--- config.mk ---
export PLATFORM = asap7
export DESIGN_NAME = nes_int_ctrl_flat
export DESIGN_NICKNAME = d
export VERILOG_FILES = /design/src/rtl/nes_int_ctrl_if.sv /design/src/rtl/nes_int_ctrl.sv /design/src/flat_wrapper.sv
export SDC_FILE = /design/constraint.sdc
export NUM_CORES = 1
export LEC_CHECK = 0
export CAP_MARGIN = 10
export CORE_AREA = 1 1 5.4 5.6
export CORNER = TC
export DETAILED_ROUTE_END_ITERATION = 8
export DIE_AREA = 0 0 6.4 6.6
export DONT_BUFFER_PORTS = 1
export HOLD_SLACK_MARGIN = 15.0
export PLACE_DENSITY = 0.66
export SKIP_CTS_REPAIR_TIMING = 1
export SLEW_MARGIN = 30
export SYNTH_ARGS = -nofsm -noshare
export SYNTH_HDL_FRONTEND = slang
export SYNTH_SLANG_ARGS = --single-unit
--- constraint.sdc ---
# times in ps, capacitances in fF
create_clock -name clk_ph1 -period 350 [get_ports clk_ph1]
set_input_delay 70 -clock clk_ph1 [delete_from_list [all_inputs] [get_ports clk_ph1]]
set_output_delay 70 -clock clk_ph1 [all_outputs]
set_load 5 [all_outputs]
--- src/rtl/nes_int_ctrl_if.sv ---
// -----------------------------------------------------------------------------
// nes_int_ctrl_if
// Groups the pin-side inputs, the instruction-controller handshake and the
// BRK-microcode steering outputs of the 6502 interrupt/reset sequencer.
//
// Signals:
//   nmi_n       NMI pin, active-low, edge-sensitive
//   irq_n       IRQ pin, active-low, level-sensitive
//   i_flag      processor status I bit (1 = IRQ masked)
//   t1_next     closing edge of this cycle loads a new opcode
//   vec_fetch   BRK sequence reads the vector low byte this cycle
//   int_flag    request BRK injection at the next T1
//   vector_sel  00 = IRQ/BRK, 01 = NMI, 10 = RESET
//   hw_int      current BRK is hardware-injected (push B=0, hold PC)
//   rw_suppress reset sequence active, stack pushes become reads
//   nmi_pending latched NMI edge not yet serviced (debug)
//
// Modports:
//   slave  - the sequencer itself
//   master - the CPU core / pins side that drives the inputs
// -----------------------------------------------------------------------------
interface nes_int_ctrl_if;
  logic       nmi_n;
  logic       irq_n;
  logic       i_flag;
  logic       t1_next;
  logic       vec_fetch;
  logic       int_flag;
  logic [1:0] vector_sel;
  logic       hw_int;
  logic       rw_suppress;
  logic       nmi_pending;

  modport slave (
    input  nmi_n, irq_n, i_flag, t1_next, vec_fetch,
    output int_flag, vector_sel, hw_int, rw_suppress, nmi_pending
  );

  modport master (
    output nmi_n, irq_n, i_flag, t1_next, vec_fetch,
    input  int_flag, vector_sel, hw_int, rw_suppress, nmi_pending
  );
endinterface

--- src/rtl/nes_int_ctrl.sv ---
// -----------------------------------------------------------------------------
// nes_int_ctrl
// Interrupt/reset sequencer for the 6502 core. Synchronises the NMI/IRQ pins,
// latches NMI falling edges, arbitrates NMI > IRQ, and raises int_flag so the
// instruction controller substitutes BRK at the next T1. While the injected
// BRK runs it steers the vector fetch, the B flag and write suppression.
//
// Ports:
//   clk_ph1  CPU phase-1 clock, all state changes on its rising edge
//   rst      asynchronous active-high reset (re-enters the RESET sequence)
//   bus      nes_int_ctrl_if.slave (pins, T1 handshake, vector steering)
//
// Parameters:
//   NMI_SYNC_STAGES  flops on nmi_n / irq_n before detection (1..3)
//
// Optional build macro:
//   NES_NMI_HIJACK_EN  an NMI that becomes pending while an IRQ BRK is still
//                      before its vector fetch redirects that BRK to the NMI
//                      vector (6502 vector hijacking). Undefined: source and
//                      vector are frozen for the whole service.
// -----------------------------------------------------------------------------
module nes_int_ctrl #(
  parameter int NMI_SYNC_STAGES = 2
) (
  input  logic          clk_ph1,
  input  logic          rst,
  nes_int_ctrl_if.slave bus
);

  typedef enum logic [1:0] {
    IDLE    = 2'd0,
    ARMED   = 2'd1,
    SERVICE = 2'd2
  } state_t;

  // Encoded so that the source doubles as the vector select value.
  typedef enum logic [1:0] {
    SRC_IRQ   = 2'b00,
    SRC_NMI   = 2'b01,
    SRC_RESET = 2'b10
  } src_t;

  state_t state, state_nx;
  src_t   src, src_nx;

  logic       int_flag_q, int_flag_nx;
  logic       hw_int_q, hw_int_nx;
  logic       rw_suppress_q, rw_suppress_nx;
  logic [1:0] vector_sel_q, vector_sel_nx;
  logic       nmi_pending_q, nmi_pending_nx;

  logic [NMI_SYNC_STAGES-1:0] nmi_sync;
  logic [NMI_SYNC_STAGES-1:0] irq_sync;
  logic                       nmi_prev;

  logic nmi_s;
  logic irq_s;
  logic nmi_edge;
  logic irq_req;
  logic pend_clr;

  // ---------------------------------------------------------------------------
  // Pin synchronisers. Reset to the inactive level so that no false NMI edge
  // or IRQ request appears straight out of reset.
  // ---------------------------------------------------------------------------
  // NOTE: sequential state is written with non-blocking assignments so every
  // flop samples the pre-edge values; blocking here would collapse the chain.
  always_ff @(posedge clk_ph1 or posedge rst) begin
    if (rst) begin
      nmi_sync <= '1;
      irq_sync <= '1;
      nmi_prev <= 1'b1;
    end else begin
      nmi_sync[0] <= bus.nmi_n;
      irq_sync[0] <= bus.irq_n;
      for (int i = 1; i < NMI_SYNC_STAGES; i++) begin
        nmi_sync[i] <= nmi_sync[i-1];
        irq_sync[i] <= irq_sync[i-1];
      end
      nmi_prev <= nmi_s;
    end
  end

  assign nmi_s    = nmi_sync[NMI_SYNC_STAGES-1];
  assign irq_s    = irq_sync[NMI_SYNC_STAGES-1];
  // Only the high-to-low transition counts, so a held-low NMI fires once.
  assign nmi_edge = nmi_prev & ~nmi_s;
  assign irq_req  = ~irq_s & ~bus.i_flag;

  // ---------------------------------------------------------------------------
  // State and output registers.
  // ---------------------------------------------------------------------------
  always_ff @(posedge clk_ph1 or posedge rst) begin
    if (rst) begin
      state         <= ARMED;
      src           <= SRC_RESET;
      int_flag_q    <= 1'b1;
      hw_int_q      <= 1'b1;
      rw_suppress_q <= 1'b1;
      vector_sel_q  <= 2'b10;
      nmi_pending_q <= 1'b0;
    end else begin
      state         <= state_nx;
      src           <= src_nx;
      int_flag_q    <= int_flag_nx;
      hw_int_q      <= hw_int_nx;
      rw_suppress_q <= rw_suppress_nx;
      vector_sel_q  <= vector_sel_nx;
      nmi_pending_q <= nmi_pending_nx;
    end
  end

  // ---------------------------------------------------------------------------
  // Next-state / next-output logic.
  // ---------------------------------------------------------------------------
  // NOTE: every signal gets its hold value first so no path through the case
  // leaves one unassigned, which would otherwise infer a latch.
  always_comb begin
    state_nx       = state;
    src_nx         = src;
    int_flag_nx    = int_flag_q;
    hw_int_nx      = hw_int_q;
    rw_suppress_nx = rw_suppress_q;
    vector_sel_nx  = vector_sel_q;
    pend_clr       = 1'b0;

    unique case (state)
      IDLE: begin
        // vec_fetch from a software BRK is ignored here; vector_sel rests 00.
        if (nmi_pending_q || irq_req) begin
          state_nx      = ARMED;
          src_nx        = nmi_pending_q ? SRC_NMI : SRC_IRQ;
          vector_sel_nx = src_nx;
          int_flag_nx   = 1'b1;
          hw_int_nx     = 1'b1;
        end
      end

      ARMED: begin
        // A T1 in the arming cycle itself is not seen: we were still IDLE.
        if (bus.t1_next) begin
          state_nx    = SERVICE;
          int_flag_nx = 1'b0;
        end
      end

      SERVICE: begin
        if (bus.vec_fetch) begin
          state_nx       = IDLE;
          hw_int_nx      = 1'b0;
          rw_suppress_nx = 1'b0;
          vector_sel_nx  = 2'b00;
          pend_clr       = (src == SRC_NMI);
        end
`ifdef NES_NMI_HIJACK_EN
        else if (src == SRC_IRQ && nmi_pending_q) begin
          src_nx        = SRC_NMI;
          vector_sel_nx = SRC_NMI;
        end
`endif
      end

      default: begin
        state_nx = IDLE;
      end
    endcase

    // A fresh edge on the clearing edge must survive: set wins over clear.
    nmi_pending_nx = nmi_edge | (nmi_pending_q & ~pend_clr);
  end

  assign bus.int_flag    = int_flag_q;
  assign bus.hw_int      = hw_int_q;
  assign bus.rw_suppress = rw_suppress_q;
  assign bus.vector_sel  = vector_sel_q;
  assign bus.nmi_pending = nmi_pending_q;

endmodule

--- src/flat_wrapper.sv ---
// flat-port wrapper written by rule: the top's interface ports become plain ports
module nes_int_ctrl_flat 
#(
  parameter int NMI_SYNC_STAGES = 2
)
  (clk_ph1, rst, bus_nmi_n, bus_irq_n, bus_i_flag, bus_t1_next, bus_vec_fetch, bus_int_flag, bus_vector_sel, bus_hw_int, bus_rw_suppress, bus_nmi_pending);
  nes_int_ctrl_if bus_i ();
  input  logic clk_ph1;
  input  logic rst;
  input wire logic [$bits(bus_i.nmi_n)-1:0] bus_nmi_n;
  input wire logic [$bits(bus_i.irq_n)-1:0] bus_irq_n;
  input wire logic [$bits(bus_i.i_flag)-1:0] bus_i_flag;
  input wire logic [$bits(bus_i.t1_next)-1:0] bus_t1_next;
  input wire logic [$bits(bus_i.vec_fetch)-1:0] bus_vec_fetch;
  output wire logic [$bits(bus_i.int_flag)-1:0] bus_int_flag;
  output wire logic [$bits(bus_i.vector_sel)-1:0] bus_vector_sel;
  output wire logic [$bits(bus_i.hw_int)-1:0] bus_hw_int;
  output wire logic [$bits(bus_i.rw_suppress)-1:0] bus_rw_suppress;
  output wire logic [$bits(bus_i.nmi_pending)-1:0] bus_nmi_pending;
  assign bus_i.nmi_n = bus_nmi_n;
  assign bus_i.irq_n = bus_irq_n;
  assign bus_i.i_flag = bus_i_flag;
  assign bus_i.t1_next = bus_t1_next;
  assign bus_i.vec_fetch = bus_vec_fetch;
  assign bus_int_flag = bus_i.int_flag;
  assign bus_vector_sel = bus_i.vector_sel;
  assign bus_hw_int = bus_i.hw_int;
  assign bus_rw_suppress = bus_i.rw_suppress;
  assign bus_nmi_pending = bus_i.nmi_pending;
  nes_int_ctrl #(.NMI_SYNC_STAGES(NMI_SYNC_STAGES)) u_core (.clk_ph1(clk_ph1), .rst(rst), .bus(bus_i));
endmodule
==> results of run 1 <==
[logic make-up after synthesis]
group / count (synthesis) / synth area share (%)
simple gates: 11 / 12.1
flops: 15 / 62.1
compound gates: 12 / 16.6
other cells: 1 / 0.478
buf+inv: 16 / 8.76
[power by group through the flow]
stage	sequential [uW]	clock [uW]	combinational, uW
detailed placement	79.1	0	60.4
global placement	78.5	0	60.3
floorplan	73.8	0	63.7
global route	78.7	39.7	63.9
finish	77.4	36.8	60.9
CTS	77.5	37.4	60.8
[final cells by class]
class	count	area (um^2)	share of cell area, %
flip-flops and latches	15	5.69	51.1
multi-input cells	23	2.62	23.6
well taps	32	0.933	8.39
inverters	15	0.656	5.90
tie cells	15	0.656	5.90
clock buffers	4	0.423	3.80
repair buffers	2	0.146	1.31
[cell usage in the layout, fill, tap and decap left out]
| cell type | instances |
|---|---|
| AO22x1 | 1 |
| AND3x1 | 2 |
| TIEHIx1 | 15 |
| BUFx2 | 5 |
| OA211x2 | 1 |
| DFFASRHQNx1 | 15 |
| BUFx10 | 1 |
| OR3x1 | 4 |
| OAI21x1 | 2 |
| AOI211x1 | 1 |
| INVx1 | 15 |
| AND5x1 | 1 |
| NOR2x1 | 2 |
| AND2x4 | 1 |
| NAND2x2 | 1 |
| OA21x2 | 1 |
| AO21x1 | 1 |
| AOI21x1 | 1 |
| AO32x1 | 1 |
| OAI22x1 | 3 |
[routing by layer]
layer	vias up	GRT usage, %	routed length [um]
M1	199	-	-
M2	301	9.79	47
M3	37	7.72	64
M4	8	2.06	16
M5	0	2.82	7
M6	0	0	0
M7	-	0	0
[flip-flops by register name, summed over array words and instances (netlist names), 2 cells and up]
signal,count
u_core.state,2
u_core.src,2
u_core.bus.vector_sel,2
u_core.nmi_sync,2
u_core.irq_sync,2
[final timing paths]
kind	start	to	slack, ps
worst min-delay path	bus_nmi_n	u_core.nmi_sync[0]$_DFF_PP1_	24
max in group asynchronous	rst	u_core.bus.vector_sel[1]$_DFFE_PP1P_	238
worst min register to register	u_core.nmi_sync[0]$_DFF_PP1_	u_core.nmi_sync[1]$_DFF_PP1_	46
min in group asynchronous	rst	u_core.bus.nmi_pending$_DFF_PP0_	41
worst max-delay path	u_core.bus.nmi_pending$_DFF_PP0_	bus_nmi_pending	113
worst max register to register	u_core.state[1]$_DFFE_PP0P_	u_core.bus.vector_sel[0]$_DFFE_PP0P_	159
[cell usage after synthesis, drive strengths merged]
cell type and count:
DFFASRHQN 15, INV 15, OR3 4, OAI22 3, AND3 2, NOR2 2
OAI21 2, AND2 1, AND5 1, AO21 1, AO22 1, AO32 1
AOI211 1, AOI21 1, BUF 1, NAND2 1, OA211 1, OA21 1
TIEHI 1
[per-stage QoR]
stage          worst slack (ps)  util (%)  std cells  hold WS (ps)
2_1_floorplan               171         -         69          46.6
3_3_place_gp                161      55.9        100          46.7
3_5_place_dp                161      55.9        100          47.3
4_1_cts                     110      58.1        104          6.19
5_1_grt                     103      58.9        106          19.6
6_report                    113      58.9        106          24.0
==> results.py, run 1 <==
metrics = {
    "global_routing": {
        "track_usage_pct": 4.50,
        "grt-ovfl-total": 0,
        "grt_max_degree": 16,
        "grt_pass1_wl_um": 230,
        "grt_pass1_vias": 509,
    },
    "floorplan": {
        "start_util_pct": 48.5,
        "die_h_um": 6.60,
        "core_area_um2": 18.9,
        "die_area_um2": 42.2,
        "rows": 16,
        "die_w_um": 6.40,
        "io_pins": 13,
    },
    "detailed_routing": {
        "wire_per_inst_um": 1.27,
        "firstDrtPassIters": 2,
        "vias": 545,
        "drt-initial-drc-count": 5,
        "viasPerCell": 5.14,
        "drcViolationCount": 0,
        "ant_nets": 0,
        "drt_wl_total_um": 135,
    },
    "cells_and_area": {
        "antenna_cells": 0,
        "area_growth_pct": 21.5,
        "fill_cells": 101,
        "fin_nets": 82,
        "drive_gt1_share_pct": 13.5,
        "final_area_um2": 11.1,
    },
    "worst_setup_path": {
        "worstPathArrival_ps": 167,
        "path_cells": "INVx1",
        "end_kind": "output pin",
        "worstSetupPathType": "register to output pin",
        "critPathSlowestCell": "DFFASRHQNx1",
        "cp_slowest_stage_delay_ps": 79,
        "cp_top_family": "flip-flops",
        "cp_max_fo": 4,
        "worstPathRequired_ps": 280,
        "crit_buf_inv": 1,
        "crit_path_start_kind": "register",
        "crit_cells": 1,
        "ff2ff_path_depth": 3,
    },
    "pwr": {
        "p_sw_uw": 69.2,
        "seqPwrFrac_pct": 44.2,
        "clock_power_share_pct": 21.0,
        "power_density_nw_per_um2": 15700,
        "p_comb_share_pct": 34.8,
        "vdd.ir_drop.worst_v": 0.00433,
        "sw_frac_of_total_pct": 39.5,
        "p_int_uw": 106,
        "power.total_uw": 175,
        "leakage_uw": 0.00594,
    },
    "sta": {
        "relSlewSlack_pct": 50.9,
        "post-route-period-util_pct": 67.7,
        "min_period_ps": 237,
        "fmax_ghz": 4.22,
        "slew_viol_final": 0,
        "worst_slew_pin_slew_ps": 157,
        "fin_skew_ps": 3.15,
        "finalHoldViolations": 0,
        "rsz0062_at_grt": "false",
        "setup_viol": 0,
        "finalSetupTns_ps": 0,
    },
    "worst_hold_path": {
        "hold_depth": 1,
        "hp-class": "input port to register",
    },
    "synthesis": {
        "ys_seq_elements": 15,
        "netlist_area_um2": 9.16,
        "ys_types": 19,
        "ys_warn_count": 1,
        "ys_seq_area_share_pct": 62.1,
        "synth.avg_cell_area_um2": 0.166,
        "postSynthCellCount": 55,
        "synth_top_area_share_pct": 62.1,
        "synth_top_area_cell": "DFFASRHQNx1",
        "synthTopCellsByArea": "DFFASRHQNx1, INVx1, OAI22x1",
    },
    "cts": {
        "cts_tree": "done",
        "cts_root_buffer": "BUFx2",
        "clk_path_buf_depth": 2,
        "htree_levels": 1,
        "path_clk_slew_ps": 27,
        "clock-sinks": 15,
        "cts_buffers": 3,
        "clkLatencyLatePin_ps": 43,
    },
    "run_status": {
        "status": "finished, final reports clean",
    },
    "job": {
        "max_cap_viol_count": 0,
    },
    "placed_design": {
        "portBuffers": 0,
        "placed_cell_area_um2": 10.6,
        "dp_hpwl_um": 108,
        "routabilityCongestion": 0.491,
    },
}
Note: power is estimated with default switching activity, not from simulation.
==> run 2, diff against run 1 <==
Settings changed: PLACE_DENSITY 0.66 to 0.68.
Clock period 350 ps to 215 ps, I/O delays scaled along.
==> results.py, run 2 (synthesis gave the netlist of run 1 again) <==
metrics = {
    "cts": {
        "cts_buffers": 3,
        "clock-sinks": 15,
        "clkLatencyLatePin_ps": 43,
        "clk_path_buf_depth": 2,
        "cts_tree": "done",
        "path_clk_slew_ps": 28,
        "cts_root_buffer": "BUFx2",
        "htree_levels": 1,
    },
    "sta": {
        "slew_viol_final": 0,
        "fmax_ghz": 5.03,
        "finalSetupTns_ps": 0,
        "setup_viol": 0,
        "fin_skew_ps": 3.61,
        "post-route-period-util_pct": 92.4,
        "worst_slew_pin_slew_ps": 141,
        "hold_ws_ps": 19.3,
        "relSlewSlack_pct": 56.1,
        "rsz0062_at_grt": "false",
        "min_period_ps": 199,
        "setup_ws_ps": 16.4,
        "finalHoldViolations": 0,
    },
    "worst_setup_path": {
        "worstPathArrival_ps": 156,
        "timing.rr.start": "u_core.state[1]$_DFFE_PP0P_",
        "crit_buf_inv": 2,
        "crit_path_start_kind": "register",
        "cp_top_family": "flip-flops",
        "rrSetupSlack_ps": 21,
        "cp_slowest_stage_delay_ps": 65,
        "worstSetupPathType": "register to output pin",
        "cp_max_fo": 3,
        "worstPathRequired_ps": 172,
        "critPathSlowestCell": "DFFASRHQNx1",
        "crit_path_start": "u_core.bus.nmi_pending$_DFF_PP0_",
        "path_cells": "INVx1 > BUFx3",
        "end_kind": "output pin",
    },
    "placed_design": {
        "preCtsSetupSlack_ps": 26.4,
        "placed_cell_area_um2": 10.8,
        "portBuffers": 0,
        "dp_hpwl_um": 107,
        "routabilityCongestion": 0.487,
        "dp.cells": 103,
    },
    "floorplan": {
        "start_util_pct": 48.5,
        "die_w_um": 6.40,
        "core_area_um2": 18.9,
        "io_pins": 13,
        "die_area_um2": 42.2,
        "die_h_um": 6.60,
        "rows": 16,
    },
    "detailed_routing": {
        "ant_nets": 0,
        "vias": 626,
        "wire_per_inst_um": 1.21,
        "firstDrtPassIters": 2,
        "drcViolationCount": 0,
        "drt_wl_total_um": 143,
        "drt-initial-drc-count": 8,
        "viasPerCell": 5.31,
    },
    "global_routing": {
        "grt_pass1_wl_um": 214,
        "grt_pass1_vias": 497,
        "grt-ovfl-total": 0,
        "track_usage_pct": 4.04,
        "grt_max_degree": 14,
    },
    "cells_and_area": {
        "final_area_um2": 12.1,
        "fin_nets": 94,
        "antenna_cells": 0,
        "final_cell_mix": "INVx1, DFFASRHQNx1, TIEHIx1",
        "fin_cells": 118,
        "drive_gt1_share_pct": 25.6,
        "area_growth_pct": 31.7,
    },
    "run_status": {
        "status": "finished, final reports clean",
    },
    "pwr": {
        "power_density_nw_per_um2": 24700,
        "leakage_uw": 0.00705,
        "vdd.ir_drop.worst_v": 0.00796,
    },
    "worst_hold_path": {
        "hp-class": "input port to register",
        "hp-start": "bus_t1_next",
    },
    "job": {
        "max_cap_viol_count": 0,
    },
}
## run 2: changes by cell type in the layout (fill, tap and decap cells not counted), sizes merged
cell  delta
BUF     +12
## run 2: routing by layer
metal | global-route usage, % | up-vias | share of wire, % | wire, um
M7 | 0 | - | 0 | 0
M2 | 8.98 | 347 | 37 | 53
M5 | 1.99 | 0 | 4.9 | 7
M1 | - | 223 | - | -
M3 | 6.94 | 45 | 45 | 65
M4 | 2.16 | 11 | 11 | 16
M6 | 0 | 0 | 0 | 0
## run 2: cell type report
class,instances,area [um^2]
Clock buffer,4,0.423
Fill cell,101,6.84
Inverter,15,0.656
Multi-Input combinational cell,23,2.62
Sequential cell,15,5.69
Tap cell,32,0.933
Tie cell,15,0.656
Timing Repair Buffer,14,1.08
## run 2: where the power goes
| group | internal, uW | switching (uW) | leakage, uW |
|---|---|---|---|
| Combinational | 48.6 | 65.8 | 0.00387 |
| Clock | 33.8 | 26.1 | 0.000512 |
| Sequential | 100 | 24.1 | 0.00267 |
## run 2: worst register-to-register path, delay by kind of cell, from the launching register on
family | cells | stage delay (ps)
DFF | 1 | 94
and+or+nand+nor | 1 | 34
AOI/OAI and AO/OA | 1 | 19
buffers and inverters | 1 | 28
## run 2: path summary, 6_finish.rpt
check / end / cells after the start
setup / recovery: bus_nmi_pending / 2
setup reg to reg: u_core.bus.hw_int$_DFFE_PP1P_ / 3
hold / removal: u_core.state[0]$_DFFE_PP1P_ / 3
max in group asynchronous: u_core.src[0]$_DFFE_PP0P_ / 3
min in group asynchronous: u_core.state[1]$_DFFE_PP0P_ / 2
hold reg to reg: u_core.nmi_sync[1]$_DFF_PP1_ / 1
## run 2: per-stage QoR
stage / total power [uW] / utilization (%)
final: 298 / 63.8
after global routing: 307 / 63.8
after CTS: 292 / 59.5
after detailed placement: 233 / 57.3
after global placement: 233 / 57.3
after floorplan: 224 / -
==> run 3, diff against run 2 <==
Settings changed: PLACE_DENSITY 0.68 to 0.66.
Clock period 215 ps to 240 ps, I/O delays scaled along.
==> results.py, run 3 (synthesis gave the netlist of run 1 again) <==
metrics = {
    "cells_and_area": {
        "area_growth_pct": 27.1,
        "drive_gt1_share_pct": 21.0,
        "final_cell_mix": "INVx1, DFFASRHQNx1, TIEHIx1",
        "antenna_cells": 0,
        "fill_cells": 118,
        "fin_nets": 89,
    },
    "sta": {
        "slew_viol_final": 0,
        "hold_ws_ps": 19.3,
        "relSlewSlack_pct": 50.4,
        "setup_viol": 0,
        "worst_slew_pin_slew_ps": 159,
        "fin_skew_ps": 3.50,
        "fmax_ghz": 4.64,
        "finalHoldViolations": 0,
        "min_period_ps": 215,
        "rsz0062_at_grt": "false",
        "finalSetupTns_ps": 0,
        "post-route-period-util_pct": 89.8,
    },
    "detailed_routing": {
        "drt_wl_total_um": 143,
        "drcViolationCount": 0,
        "vias": 558,
        "viasPerCell": 4.94,
        "firstDrtPassIters": 2,
        "ant_nets": 0,
        "wire_per_inst_um": 1.27,
        "drt-initial-drc-count": 34,
    },
    "worst_setup_path": {
        "crit_buf_inv": 1,
        "cp_max_fo": 4,
        "crit_cells": 1,
        "end_kind": "output pin",
        "worstPathArrival_ps": 167,
        "ff2ff_path_depth": 3,
        "crit_path_start_kind": "register",
        "path_cells": "INVx1",
        "worstSetupPathType": "register to output pin",
        "cp_slowest_stage_delay_ps": 79,
        "critPathSlowestCell": "DFFASRHQNx1",
        "worstPathRequired_ps": 192,
        "cp_top_family": "flip-flops",
    },
    "cts": {
        "htree_levels": 1,
        "clock-sinks": 15,
        "cts_buffers": 3,
        "cts_root_buffer": "BUFx2",
        "clkLatencyLatePin_ps": 43,
        "path_clk_slew_ps": 28,
        "cts_tree": "done",
        "clk_path_buf_depth": 2,
    },
    "global_routing": {
        "grt_pass1_wl_um": 234,
        "grt-ovfl-total": 0,
        "grt_max_degree": 16,
        "track_usage_pct": 4.62,
        "grt_pass1_vias": 486,
    },
    "placed_design": {
        "dp_hpwl_um": 105,
        "routabilityCongestion": 0.476,
        "portBuffers": 0,
    },
    "run_status": {
        "status": "finished, final reports clean",
    },
    "pwr": {
        "leakage_uw": 0.00642,
        "power_density_nw_per_um2": 22100,
        "vdd.ir_drop.worst_v": 0.00727,
    },
    "floorplan": {
        "io_pins": 13,
        "die_h_um": 6.60,
        "start_util_pct": 48.5,
        "die_area_um2": 42.2,
        "die_w_um": 6.40,
        "rows": 16,
        "core_area_um2": 18.9,
    },
    "worst_hold_path": {
        "hp-class": "input port to asynchronous set/reset pin",
    },
    "job": {
        "max_cap_viol_count": 0,
    },
}
run 3: cell count changes in the layout (fill, tap and decap cells not counted):
| cell | previous run | this run |
|---|---|---|
| BUFx2 | 13 | 12 |
| BUFx3 | 4 | 0 |
run 3: worst paths after layout:
path | start | endpoint | slack (ps)
min reg2reg | u_core.nmi_sync[0]$_DFF_PP1_ | u_core.nmi_sync[1]$_DFF_PP1_ | 46
max reg2reg | u_core.state[1]$_DFFE_PP0P_ | u_core.bus.vector_sel[1]$_DFFE_PP1P_ | 50
max | u_core.bus.nmi_pending$_DFF_PP0_ | bus_nmi_pending | 25
min | rst | u_core.bus.vector_sel[0]$_DFFE_PP0P_ | 19
min in group clk_ph1 | bus_i_flag | u_core.state[0]$_DFFE_PP1P_ | 22
max in group asynchronous | rst | u_core.state[0]$_DFFE_PP1P_ | 149
run 3: final cells by class:
class | instances | area, um^2 | area share (%)
Sequential cell | 15 | 5.69 | 48.9
Tie cell | 15 | 0.656 | 5.64
Multi-Input combinational cell | 23 | 2.62 | 22.6
Inverter | 15 | 0.656 | 5.64
Clock buffer | 4 | 0.423 | 3.63
Timing Repair Buffer | 9 | 0.656 | 5.64
Tap cell | 32 | 0.933 | 8.02
run 3: layer usage:
layer	part of all wire, %	up-vias	track usage (%)	routed length, um
M7	0	-	0	0
M2	38	306	10.2	54
M1	-	213	-	-
M6	0	0	0	0
M3	47	30	7.48	67
M4	9.8	9	2.65	14
M5	4.9	0	2.82	7
run 3: report_power, final:
group	total (uW)	internal, uW	switching (uW)
Sequential	113	89.6	23.1
Combinational	90.7	36.0	54.8
Clock	53.7	30.2	23.5
run 3: metrics by stage:
step / area, um^2 / utilization (%) / setup slack [ps] / total power, uW / instances
3_5_place_dp: 10.6 / 55.9 / 51.0 / 203 / 100
5_1_grt: 11.6 / 61.6 / 14.0 / 268 / 113
6_report: 11.6 / 61.6 / 24.6 / 257 / 113
4_1_cts: 11.0 / 58.1 / 22.5 / 256 / 104
3_3_place_gp: 10.6 / 55.9 / 51.6 / 203 / 100
2_1_floorplan: 9.77 / - / 62.0 / 201 / 69
